`src/rtl/vector_lane_sequencer.sv`:
```
// vector_lane_sequencer: streams captured 256-bit vector operands lane by lane through the
// shared scalar ALU and reassembles the per-lane results for vector writeback.
module vector_lane_sequencer #(
   parameter int LANE_W = 32,
   parameter int LANES  = 8
) (
   input  logic                      clk,
   input  logic                      rst,
   input  logic                      start_i,
   input  logic                      flush_i,
   input  logic [LANE_W*LANES-1:0]   vrs1_i,
   input  logic [LANE_W*LANES-1:0]   vrs2_i,
   input  logic [2:0]                aluop_i,
   input  logic [4:0]                rd_i,
   output logic [LANE_W-1:0]         lane_a_o,
   output logic [LANE_W-1:0]         lane_b_o,
   output logic [2:0]                lane_op_o,
   output logic                      lane_valid_o,
   input  logic [LANE_W-1:0]         lane_result_i,
   output logic                      stall_o,
   output logic [LANE_W*LANES-1:0]   result_o,
   output logic [4:0]                result_rd_o,
   output logic                      result_valid_o
);
   localparam int VW = LANE_W*LANES;
   localparam int IW = $clog2(LANES);
   typedef enum logic [1:0] {IDLE, RUN, DONE} state_t;
   state_t          state_q, state_d;
   logic [IW-1:0]   idx_q, idx_d;
   logic [VW-1:0]   opa_q, opa_d, opb_q, opb_d, acc_q, acc_d, result_q, result_d;
   logic [2:0]      op_q, op_d;
   logic [4:0]      rd_q, rd_d, result_rd_q, result_rd_d;
   logic            run, last;
   assign run            = state_q == RUN;
   assign last           = idx_q == IW'(LANES-1);
   assign lane_valid_o   = run;
   assign stall_o        = run;
   assign lane_a_o       = run ? opa_q[idx_q*LANE_W +: LANE_W] : '0;
   assign lane_b_o       = run ? opb_q[idx_q*LANE_W +: LANE_W] : '0;
   assign lane_op_o      = run ? op_q : '0;
   assign result_valid_o = state_q == DONE;
   assign result_o       = result_q;
   assign result_rd_o    = result_rd_q;
   always_comb begin
      state_d     = state_q;
      idx_d       = idx_q;
      opa_d       = opa_q;
      opb_d       = opb_q;
      op_d        = op_q;
      rd_d        = rd_q;
      acc_d       = acc_q;
      result_d    = result_q;
      result_rd_d = result_rd_q;
      if (flush_i) begin
         state_d = IDLE;
         idx_d   = '0;
      end else if (run) begin
         acc_d[idx_q*LANE_W +: LANE_W] = lane_result_i;
         idx_d = last ? '0 : idx_q + 1'b1;
         if (last) begin
            state_d     = DONE;
            result_d    = acc_d;
            result_rd_d = rd_q;
         end
      end else begin
         // IDLE and DONE both accept a new op, giving back-to-back issue
         state_d = start_i ? RUN : IDLE;
         idx_d   = '0;
         if (start_i) begin
            opa_d = vrs1_i;
            opb_d = vrs2_i;
            op_d  = aluop_i;
            rd_d  = rd_i;
         end
      end
   end
   always_ff @(posedge clk or posedge rst) begin
      if (rst) begin
         state_q     <= IDLE;
         idx_q       <= '0;
         opa_q       <= '0;
         opb_q       <= '0;
         op_q        <= '0;
         rd_q        <= '0;
         acc_q       <= '0;
         result_q    <= '0;
         result_rd_q <= '0;
      end else begin
         state_q     <= state_d;
         idx_q       <= idx_d;
         opa_q       <= opa_d;
         opb_q       <= opb_d;
         op_q        <= op_d;
         rd_q        <= rd_d;
         acc_q       <= acc_d;
         result_q    <= result_d;
         result_rd_q <= result_rd_d;
      end
   end
endmodule

```
`config.mk`:
```
export PLATFORM = asap7
export DESIGN_NAME = vector_lane_sequencer
export DESIGN_NICKNAME = d
export VERILOG_FILES = /design/src/rtl/vector_lane_sequencer.sv
export SDC_FILE = /design/constraint.sdc
export NUM_CORES = 2
export LEC_CHECK = 0
export BUFFER_PORTS_ARGS = -buffer_cell BUFx2_ASAP7_75t_R
export CAP_MARGIN = 10
export CORE_ASPECT_RATIO = 0.75
export CORE_MARGIN = 0.5
export CORE_UTILIZATION = 40
export CORNER = TC
export DETAILED_ROUTE_END_ITERATION = 12
export GPL_TIMING_DRIVEN = 0
export SLEW_MARGIN = 20
export SYNTH_ARGS = -nofsm -noshare
export SYNTH_HDL_FRONTEND = slang
export SYNTH_SLANG_ARGS = --single-unit
```
`constraint.sdc`:
```
# times in ps, capacitances in fF
create_clock -name clk -period 2730 [get_ports clk]
set_clock_uncertainty 5 [all_clocks]
set_input_delay 273 -clock clk [delete_from_list [all_inputs] [get_ports clk]]
set_output_delay 273 -clock clk [all_outputs]
set_load 1 [all_outputs]
```
`asap7_excerpts/config.mk`:
```
# Excerpt of asap7/config.mk
# A value set with ?= is a default, which the design's own settings replace.
export DONT_USE_CELLS          = *x1p*_ASAP7* *xp*_ASAP7*
export DONT_USE_CELLS          += SDF* ICG*
export MIN_ROUTING_LAYER       ?= M2
export MIN_CLK_ROUTING_LAYER   ?= M4
export MAX_ROUTING_LAYER       ?= M7
```
`asap7_excerpts/tech.lef`:
```
# Excerpt of asap7/lef/asap7_tech_1x_201209.lef
LAYER M1
  TYPE ROUTING ;
  DIRECTION VERTICAL ;
  PITCH 0.036 ;
  WIDTH 0.018 ;
END M1
LAYER M2
  TYPE ROUTING ;
  DIRECTION HORIZONTAL ;
  WIDTH 0.018 ;
  PITCH 0.045 0.036 ;
END M2
LAYER M3
  TYPE ROUTING ;
  DIRECTION VERTICAL ;
  PITCH 0.036 ;
  WIDTH 0.018 ;
END M3
LAYER M4
  TYPE ROUTING ;
  DIRECTION HORIZONTAL ;
  PITCH 0.048 ;
  WIDTH 0.024 ;
END M4
LAYER M5
  TYPE ROUTING ;
  DIRECTION VERTICAL ;
  PITCH 0.048 ;
  WIDTH 0.024 ;
END M5
LAYER M6
  TYPE ROUTING ;
  DIRECTION HORIZONTAL ;
  PITCH 0.064 ;
  WIDTH 0.032 ;
END M6
LAYER M7
  TYPE ROUTING ;
  DIRECTION VERTICAL ;
  PITCH 0.064 ;
  WIDTH 0.032 ;
  TYPE ROUTING ;
  DIRECTION VERTICAL ;
END M7
# Excerpt of asap7/lef/asap7sc7p5t_28_R_1x_220121a.lef
SITE asap7sc7p5t
  CLASS CORE ;
  SIZE 0.054 BY 0.270 ;
END asap7sc7p5t
```
`asap7_excerpts/setRC.tcl`:
```
# Excerpt of asap7/setRC.tcl
# Resistance in kohm and capacitance in fF, per um of wire. Final timing uses extracted values instead.
set_layer_rc -layer M2 -resistance 4.62311E-02 -capacitance 1.84542E-01
set_layer_rc -layer M3 -resistance 3.63251E-02 -capacitance 1.53955E-01
set_layer_rc -layer M4 -resistance 2.03083E-02 -capacitance 1.89434E-01
set_layer_rc -layer M5 -resistance 1.93005E-02 -capacitance 1.71593E-01
set_layer_rc -layer M6 -resistance 1.18619E-02 -capacitance 1.76146E-01
set_layer_rc -layer M7 -resistance 1.25311E-02 -capacitance 1.47030E-01
set_wire_rc -signal -resistance 3.23151E-02 -capacitance 1.73323E-01
set_wire_rc -clock -resistance 5.13971E-02 -capacitance 1.44549E-01
```
`asap7_excerpts/cells.lib`:
```
/* An excerpt, not the whole library; the values are those that the flow read. Cells: for some kinds
   of gate, the type with the most instances after synthesis. Some cells of the worst setup path
   after synthesis are included. Delay tables are given for some arcs of that path, cut to the rows
   and columns near its slews and loads. Of an arc's conditions, only those that set its delay on
   the path are kept. All files have the units and conditions of the first. Other cells, attributes
   and tables are omitted. */
/* asap7/lib/NLDM/asap7sc7p5t_INVBUF_RVT_TT_nldm_220122.lib.gz */
library (asap7sc7p5t_INVBUF_RVT_TT_nldm_211120) {
  delay_model : table_lookup;
  capacitive_load_unit (1,ff);
  leakage_power_unit : "1pW";
  time_unit : "1ps";
  voltage_unit : "1V";
  input_threshold_pct_fall : 50;
  input_threshold_pct_rise : 50;
  nom_temperature : 25;
  nom_voltage : 0.7;
  output_threshold_pct_fall : 50;
  output_threshold_pct_rise : 50;
  slew_lower_threshold_pct_fall : 10;
  slew_lower_threshold_pct_rise : 10;
  slew_upper_threshold_pct_fall : 90;
  slew_upper_threshold_pct_rise : 90;
  operating_conditions (PVT_0P7V_25C) {
    process : 1;
    temperature : 25;
    voltage : 0.7;
  }
  lu_table_template (delay_template_7x7_x1) {
    variable_1 : input_net_transition;
    variable_2 : total_output_net_capacitance;
  }
  cell (BUFx2_ASAP7_75t_R) {
    area : 0.0729;
    leakage_power () {
      value : 136.426;
    }
    pin (Y) {
      direction : output;
      function : "A";
      timing () {
        related_pin : "A";
        timing_sense : positive_unate;
        timing_type : combinational;
        cell_rise (delay_template_7x7_x1) {
          index_1 ("20, 40, 80");
          index_2 ("2.88, 5.76, 11.52");
          values ( \
            "25.515, 31.5351, 43.0399", \
            "31.04, 37.1229, 48.6769", \
            "38.488, 44.615, 56.2311" \
          );
        }
      }
    }
    pin (A) {
      direction : input;
      capacitance : 0.534279;
      rise_capacitance : 0.534279;
      fall_capacitance : 0.53423;
    }
  }
  cell (BUFx3_ASAP7_75t_R) {
    area : 0.08748;
    pin (Y) {
      direction : output;
      function : "A";
      timing () {
        related_pin : "A";
        timing_sense : positive_unate;
        timing_type : combinational;
        cell_fall (delay_template_7x7_x1) {
          index_1 ("10, 20, 40");
          index_2 ("5.76, 11.52");
          values ( \
            "24.3236, 30.9962", \
            "27.9728, 34.4761", \
            "34.4179, 41.1153" \
          );
        }
      }
    }
    pin (A) {
      direction : input;
      capacitance : 0.62959;
      rise_capacitance : 0.62959;
      fall_capacitance : 0.629566;
    }
  }
  cell (INVx1_ASAP7_75t_R) {
    area : 0.04374;
    leakage_power () {
      value : 51.1588;
    }
    pin (Y) {
      direction : output;
      function : "!A";
    }
    pin (A) {
      direction : input;
      capacitance : 0.619928;
      rise_capacitance : 0.619928;
      fall_capacitance : 0.619647;
    }
  }
}
/* asap7/lib/NLDM/asap7sc7p5t_OA_RVT_TT_nldm_211120.lib.gz */
library (asap7sc7p5t_OA_RVT_TT_nldm_211120) {
  lu_table_template (delay_template_7x7_x1) {
    variable_1 : input_net_transition;
    variable_2 : total_output_net_capacitance;
  }
  cell (OA21x2_ASAP7_75t_R) {
    area : 0.10206;
    leakage_power () {
      value : 177.822;
    }
    pin (Y) {
      direction : output;
      function : "(A1 * B) + (A2 * B)";
      timing () {
        related_pin : "B";
        timing_sense : positive_unate;
        timing_type : combinational;
        when : "(A1 * !A2)";
        cell_fall (delay_template_7x7_x1) {
          index_1 ("5, 10, 20");
          index_2 ("1.44, 2.88");
          values ( \
            "16.9089, 19.8966", \
            "18.7101, 21.695", \
            "22.3075, 25.2924" \
          );
        }
      }
    }
    pin (A1) {
      direction : input;
      capacitance : 0.554684;
      rise_capacitance : 0.547145;
      fall_capacitance : 0.554684;
    }
    pin (A2) {
      direction : input;
      capacitance : 0.584891;
      rise_capacitance : 0.583924;
      fall_capacitance : 0.584891;
    }
    pin (B) {
      direction : input;
      capacitance : 0.572654;
      rise_capacitance : 0.572654;
      fall_capacitance : 0.565111;
    }
  }
}
/* asap7/lib/NLDM/asap7sc7p5t_SEQ_RVT_TT_nldm_220123.lib */
library (asap7sc7p5t_SEQ_RVT_TT_nldm_220123) {
  lu_table_template (delay_template_7x7) {
    variable_1 : input_net_transition;
    variable_2 : total_output_net_capacitance;
  }
  cell (DFFASRHQNx1_ASAP7_75t_R) {
    area : 0.37908;
    leakage_power () {
      value : 288.555;
    }
    pin (QN) {
      direction : output;
      function : "IQN";
      timing () {
        related_pin : "CLK";
        timing_sense : non_unate;
        timing_type : rising_edge;
        cell_fall (delay_template_7x7) {
          index_1 ("5, 10");
          index_2 ("0.72, 1.44, 2.88");
          values ( \
            "52.3163, 58.133, 67.2161", \
            "54.0278, 59.8579, 68.9454" \
          );
        }
      }
    }
    pin (CLK) {
      direction : input;
      capacitance : 0.462899;
      rise_capacitance : 0.462899;
      fall_capacitance : 0.461096;
    }
    pin (D) {
      direction : input;
      capacitance : 0.561679;
      rise_capacitance : 0.561679;
      fall_capacitance : 0.558755;
    }
    pin (RESETN) {
      direction : input;
      capacitance : 0.73979;
      rise_capacitance : 0.73979;
      fall_capacitance : 0.737324;
    }
    pin (SETN) {
      direction : input;
      capacitance : 1.07945;
      rise_capacitance : 1.07724;
      fall_capacitance : 1.07945;
    }
    ff (IQN,IQNN) {
      clear : "!SETN";
      clocked_on : "CLK";
      next_state : "!D";
      preset : "!RESETN";
    }
  }
}
/* asap7/lib/NLDM/asap7sc7p5t_SIMPLE_RVT_TT_nldm_211120.lib.gz */
library (asap7sc7p5t_SIMPLE_RVT_TT_nldm_211120) {
  lu_table_template (delay_template_7x7_x1) {
    variable_1 : input_net_transition;
    variable_2 : total_output_net_capacitance;
  }
  cell (NAND2x1_ASAP7_75t_R) {
    area : 0.08748;
    leakage_power () {
      value : 91.2355;
    }
    pin (Y) {
      direction : output;
      function : "(!A) + (!B)";
      timing () {
        related_pin : "A";
        timing_sense : negative_unate;
        timing_type : combinational;
        cell_rise (delay_template_7x7_x1) {
          index_1 ("10, 20");
          index_2 ("1.44, 2.88, 5.76, 11.52");
          values ( \
            "15.154, 20.9162, 32.3863, 55.2153", \
            "18.7545, 24.5881, 36.0576, 58.8838" \
          );
        }
      }
    }
    pin (A) {
      direction : input;
      capacitance : 0.990183;
      rise_capacitance : 0.990183;
      fall_capacitance : 0.953971;
    }
    pin (B) {
      direction : input;
      capacitance : 0.990331;
      rise_capacitance : 0.988843;
      fall_capacitance : 0.990331;
    }
  }
  cell (NOR2x1_ASAP7_75t_R) {
    area : 0.08748;
    pin (Y) {
      direction : output;
      function : "(!A * !B)";
      timing () {
        related_pin : "B";
        timing_sense : negative_unate;
        timing_type : combinational;
        cell_fall (delay_template_7x7_x1) {
          index_1 ("40, 80");
          index_2 ("0.72, 1.44");
          values ( \
            "15.2783, 19.5744", \
            "20.1884, 25.9605" \
          );
        }
      }
    }
    pin (A) {
      direction : input;
      capacitance : 1.00136;
      rise_capacitance : 0.963743;
      fall_capacitance : 1.00136;
    }
    pin (B) {
      direction : input;
      capacitance : 1.01718;
      rise_capacitance : 1.01718;
      fall_capacitance : 1.01471;
    }
  }
  cell (OR4x1_ASAP7_75t_R) {
    area : 0.10206;
    pin (Y) {
      direction : output;
      function : "(A) + (B) + (C) + (D)";
      timing () {
        related_pin : "C";
        timing_sense : positive_unate;
        timing_type : combinational;
        cell_fall (delay_template_7x7_x1) {
          index_1 ("5, 10, 20");
          index_2 ("0.72, 1.44");
          values ( \
            "35.9731, 40.037", \
            "37.0221, 41.0928", \
            "39.0437, 43.1296" \
          );
        }
      }
    }
    pin (A) {
      direction : input;
      capacitance : 0.596175;
      rise_capacitance : 0.596175;
      fall_capacitance : 0.592498;
    }
    pin (B) {
      direction : input;
      capacitance : 0.551855;
      rise_capacitance : 0.541074;
      fall_capacitance : 0.551855;
    }
    pin (C) {
      direction : input;
      capacitance : 0.547777;
      rise_capacitance : 0.537029;
      fall_capacitance : 0.547777;
    }
    pin (D) {
      direction : input;
      capacitance : 0.567232;
      rise_capacitance : 0.554792;
      fall_capacitance : 0.567232;
    }
  }
}
```
# After elaboration in Yosys (flattened, before gate mapping)
# Cells that the tools add are included.
# op_classes
addsub	2
n_reduce_logical	3
bitwise	2
n_eq_ne	4
n_mux	11
n_shift	4
# op_table
op	n
$shiftx 256x9->32	2
$bwmux 256	1
$shift 32x34->256 const A	1
$shiftx 32x34->256	1
$mux 32	2
$neg 8->34	1
$mux 3	4
$mux 2	3
$reduce_and 3->1	2
$add 3x1->3 const B	1
$eq 3x3->1 const B	1
$ne 3x2->1 const B	1
$eq 2x1->1 const B	1
$eq 2x2->1 const B	1
$not 1->1	2
$reduce_and 2->1	1
$mux 1	1
# totals
wordCells	35
output_inout_bits	331
register_bits	1042
in_bits	556

# Depth between registers and ports, before layout
# depth
depth_word	4
depth_mapped	9
ltp_nobuf	6

# Least setup slack after synthesis
# No wires, ideal clock.
# synth_path
path_type	reg-to-output
startpoint	reg idx_q[1]
endpoint	out lane_a_o[21]
path_stages_with_launch	8
t_arrival_ps	264.4
path_buffers	3
path_slack_ps	2187.6
required_ps	2452.0
path_cell_list	DFFASRHQNx1 -> BUFx3 -> NAND2x1 -> BUFx2 -> BUFx2 -> NOR2x1 -> OR4x1 -> OA21x2
# synth_via
elab_chain_len	2
# synth_lines
item	line	text
start: declaration	29	logic [IW-1:0] idx_q, idx_d;
start signal: assignment	90	idx_q <= idx_d;
$shiftx 256x9->32	38	assign lane_a_o = run ? opa_q[idx_q*LANE_W +: LANE_W] : '0;
$mux 32	38	
end: declaration	15	output logic [LANE_W-1:0] lane_a_o,
# Every way passes these cells.

# Final worst setup path
# layout_path
startpoint	reg idx_q[1]
endpoint	out lane_a_o[24]
# Same word-level chain as after synthesis.

# Cells and area after synthesis, for the excerpt's cell types
# synth_cell_usage
cell_type	n	total_area_um2
DFFASRHQNx1	1010	382.871
OA21x2	709	72.361
NAND2x1	681	59.574
INVx1	366	16.009
BUFx2	320	23.328
NOR2x1	205	17.933
OR4x1	32	3.266
BUFx3	22	1.925
types not in the excerpt (21)	1150	116.305
all cells	4495	693.571

# Cell delays on the worst setup path before layout
# No wires, ideal clock.
# synth_launch
path_type	reg-to-output
launch_clk_at_ps	0.0
# synth_arcs
cell_type	arc	edge_in_out	input_transition_ps	fanout	load_fF	arc_delay_ps
DFFASRHQNx1	CLK to QN	rise to fall	0.0	3	1.80	58.7
BUFx3	A to Y	fall to fall	30.4	10	6.22	31.8
NAND2x1	A to Y	fall to rise	18.9	6	3.21	25.5
BUFx2	A to Y	rise to rise	35.8	10	5.22	34.8
BUFx2	A to Y	rise to rise	27.1	10	10.17	42.3
NOR2x1	B to Y	rise to fall	48.1	1	0.55	15.2
OR4x1	C to Y	fall to fall	15.3	1	0.57	37.2
OA21x2	B to Y	fall to fall	13.0	1	1.00	18.9
# synth_path_end
t_arrival_ps	264.4
required_ps	2452.0
path_slack_ps	2187.6

==> impl_results.md <==
* Outcome: finished clean
* M3 wire len at 9900 µm
* Worst Setup Start Kind: flop
* CTS root buf: BUFx16f
* RSZ-0062 raised after global routing: false
* First-pass GRT wire length at 30100 µm
* CP arrival at 472 ps
* Num rows at 133
* Power Density at 1340 mW/mm²
* Final WL at 21500 µm
* Adder-cell area share of the yosys netlist at 0%
* CTS tree: done
* Antenna-violating nets left at 0
* GRT overflow at 0
* Reg2reg start: state_q[0]$_DFFE_PP0P_
* Fmax at 1330 MHz
* Vias post-DR at 51700
* Syn Area/Cell at 0.154 µm²
* CTS clk-pin slew, worst paths at 18 ps
* Initial Util at 40.2%
* Vias per Instance at 7.56
* Seq pwr share at 44.8%
* Most common cell after layout, fill and taps aside: BUFx2
* Logic pwr share at 20.7%
* Pins over their slew limit at 0
* Synth Cell Area at 694 µm²
* Switching power share of the total at 27.5%
* Max incr delay on CP at 66 ps
* R2r endpoint: opb_q[162]$_DFFE_PP0P_
* Max-slew headroom at 41.5%
* Register area share after synthesis at 55.2%
* H-tree depth at 2
* Setup_tns at 0 ps
* Synth unique cells at 29
* Boundary Pins at 887
* R2r setup slk at 2343 ps
* Worst path slowest cell: DFFASRHQNx1
* First-pass DRT Iterations at 5
* Die ar. at 0.00182 mm²
* M4 wire length at 2620 µm
* TritonCTS Buffers at 54
* Hpwl dp at 16700 µm
* # diodes at 0
* Clk pwr share at 34.5%
* CTS resizes at 0
* Design Area, Final at 848 µm²
* Nets at 7015
* Place WS at 2088 ps
* Leakage at 634 nW
* CP endpoint kind: primary output
* Largest net degree at the start of global routing at 86
* Final setup fails at 0
* CORE AREA at 0.00172 mm²
* Synth warnings at 1
* Area delta synth->final at 22.2%
* Critical Path Most Common Cell: BUFx2
* Async set or reset register ratio after synthesis at 100%
* Avg WL per Cell at 3.14 µm
* Final period util at 27.5%
* Final core utilization at 49.2%
* Worst Tran Pin Value at 187 ps
* Hold_sp: result_o[139]$_DFFE_PP0P_
* DP Area at 818 µm²
* P_sw at 0.312 mW
* Max Root-Sink Buffers at 3
* Cells after Synth at 4495
* Final Non-Filler Cells at 6835
* CTS Hold Bufs at 0
* WP data required at 2452 ps
* First DRT Iteration DRCs at 1279
* WL M2 at 7540 µm
* Ratio of cells with drive above 1 in the final layout at 38.0%
* Final Wtd Congestion at 0.601
* CP Cell Sequence: BUFx3 > NAND2x1 > BUFx2 > BUFx2 > NOR2x1 > OR4x1 > OA21x2 > BUFx2
* Placed Cells at 6736
* Kind of critical path: flop to primary output
* Crit Path Max Fanout at 10
* Simple-Gate Fraction of Synth Area at 18.4%
* Post-synthesis compound-gate area fraction at 19.9%
* Final min period at 750 ps
* Worst hold path class: flop to flop
* Clock sinks at 1010
* Number of global-route vias before repair at 46000
* Largest family of logic cells by synthesized area: compound AO/OA/AOI/OAI gates
* Total power draw at 1.14 mW
* Post-synthesis xor/xnor area fraction at 0.0231%
* Port bufs at 886
* Drt drc at 0
* Synthesis-stage register bit count at 1010
* Clock Latency Late Sink at 98 ps
* Most frequent cells in the layout: 1214 x BUFx2, 1010 x DFFASRHQNx1, 1010 x TIEHIx1, 709 x OA21x2, 681 x NAND2x1
* Final hold vios at 0
* Worst Hold Depth at 1
* Int Pwr at 0.824 mW
* R2R depth at 7
* WHS Endpoint: result_o[139]$_DFFE_PP0P_
* Worst IR Drop VDD at 0.000645 V
* Die Wd at 49.1 µm
* Max-cap violations at 0
* Min Hold Slack at 52.4 ps
* Post-synth top flop: DFFASRHQNx1
* Die height at 37.1 µm
* Post-CTS Setup Bufs at 0
* GRT Total Usage at 13.8%
* Setup ws final at 1980 ps
area by class of cell:
type | count | area [µm²]
Sequential cell | 1010 | 383
Tie cell | 1010 | 44.2
Inverter | 367 | 16.2
Fill cell | 9154 | 876
Timing Repair Buffer | 899 | 70.3
Tap cell | 333 | 9.71
Clock inverter | 13 | 1.20
Multi-Input combinational cell | 2749 | 266
Buffer | 368 | 29.0
Clock buffer | 86 | 28.5
critical path: cells and delay by family, from the launching register on:
kind | cells | cell delay [ps]
compound gates | 1 | 26
buf+inv | 4 | 157
flops | 1 | 66
simple gates | 3 | 119
cells by family after synthesis:
| family | Yosys count |
|---|---|
| DFF | 1010 |
| other | 1 |
| AOI/OAI and AO/OA | 1327 |
| xor gates and xnor gates | 1 |
| and+or+nand+nor | 1421 |
| buffers and inverters | 735 |
routing by layer:
metal / track usage, % / vias to the layer above / share of wire (%)
M6: 0.0274 / 0 / 0.019
M1: - / 17800 / -
M4: 4.61 / 757 / 12
M2: 31.8 / 29300 / 35
M7: 0 / - / 0
M3: 26.6 / 3867 / 46
M5: 5.44 / 8 / 6.5
how the worst max path moves through the flow:
stage | startpoint | end | slack, ps | cells past startpoint
floorplan | rst | acc_q[0]$_DFFE_PP0P_ | 1038 | 1
global placement | rst | opb_q[208]$_DFFE_PP0P_ | 382 | 2
detailed placement | idx_q[1]$_DFF_PP0_ | lane_a_o[24] | 2088 | 8
CTS | idx_q[1]$_DFF_PP0_ | lane_a_o[24] | 1972 | 8
global route | idx_q[1]$_DFF_PP0_ | lane_a_o[24] | 1966 | 8
finish | idx_q[1]$_DFF_PP0_ | lane_a_o[24] | 1980 | 8
state kept, by name, indices dropped and copies added (netlist names):
name and cells:
idx_q 3, result_rd_o 5, opb_q 256, acc_q 224
opa_q 256, rd_q 5, result_o 256, state_q 2
op_q 3
Yosys cell counts (40+ instances only):
library cell,n,area (µm²)
AOI21x1,160,18.7
INVx1,366,16.0
NOR2x1,205,17.9
OR2x2,163,14.3
AND2x2,134,11.7
AND3x1,40,3.50
DFFASRHQNx1,1010,383
AO21x1,296,25.9
OR3x1,65,5.69
BUFx2,320,23.3
NAND2x1,681,59.6
OA211x2,64,7.46
AND5x1,97,11.3
OA21x2,709,72.4
power groups by stage:
| stage | clock [mW] | combinational, mW | sequential [mW] |
|---|---|---|---|
| after floorplan | 0 | 0.181 | 0.526 |
| after global placement | 0 | 0.230 | 0.538 |
| after detailed placement | 0 | 0.234 | 0.518 |
| after CTS | 0.394 | 0.235 | 0.510 |
| after global routing | 0.406 | 0.247 | 0.513 |
| final | 0.392 | 0.236 | 0.510 |
No activity file was read; power rests on OpenSTA's default activity.
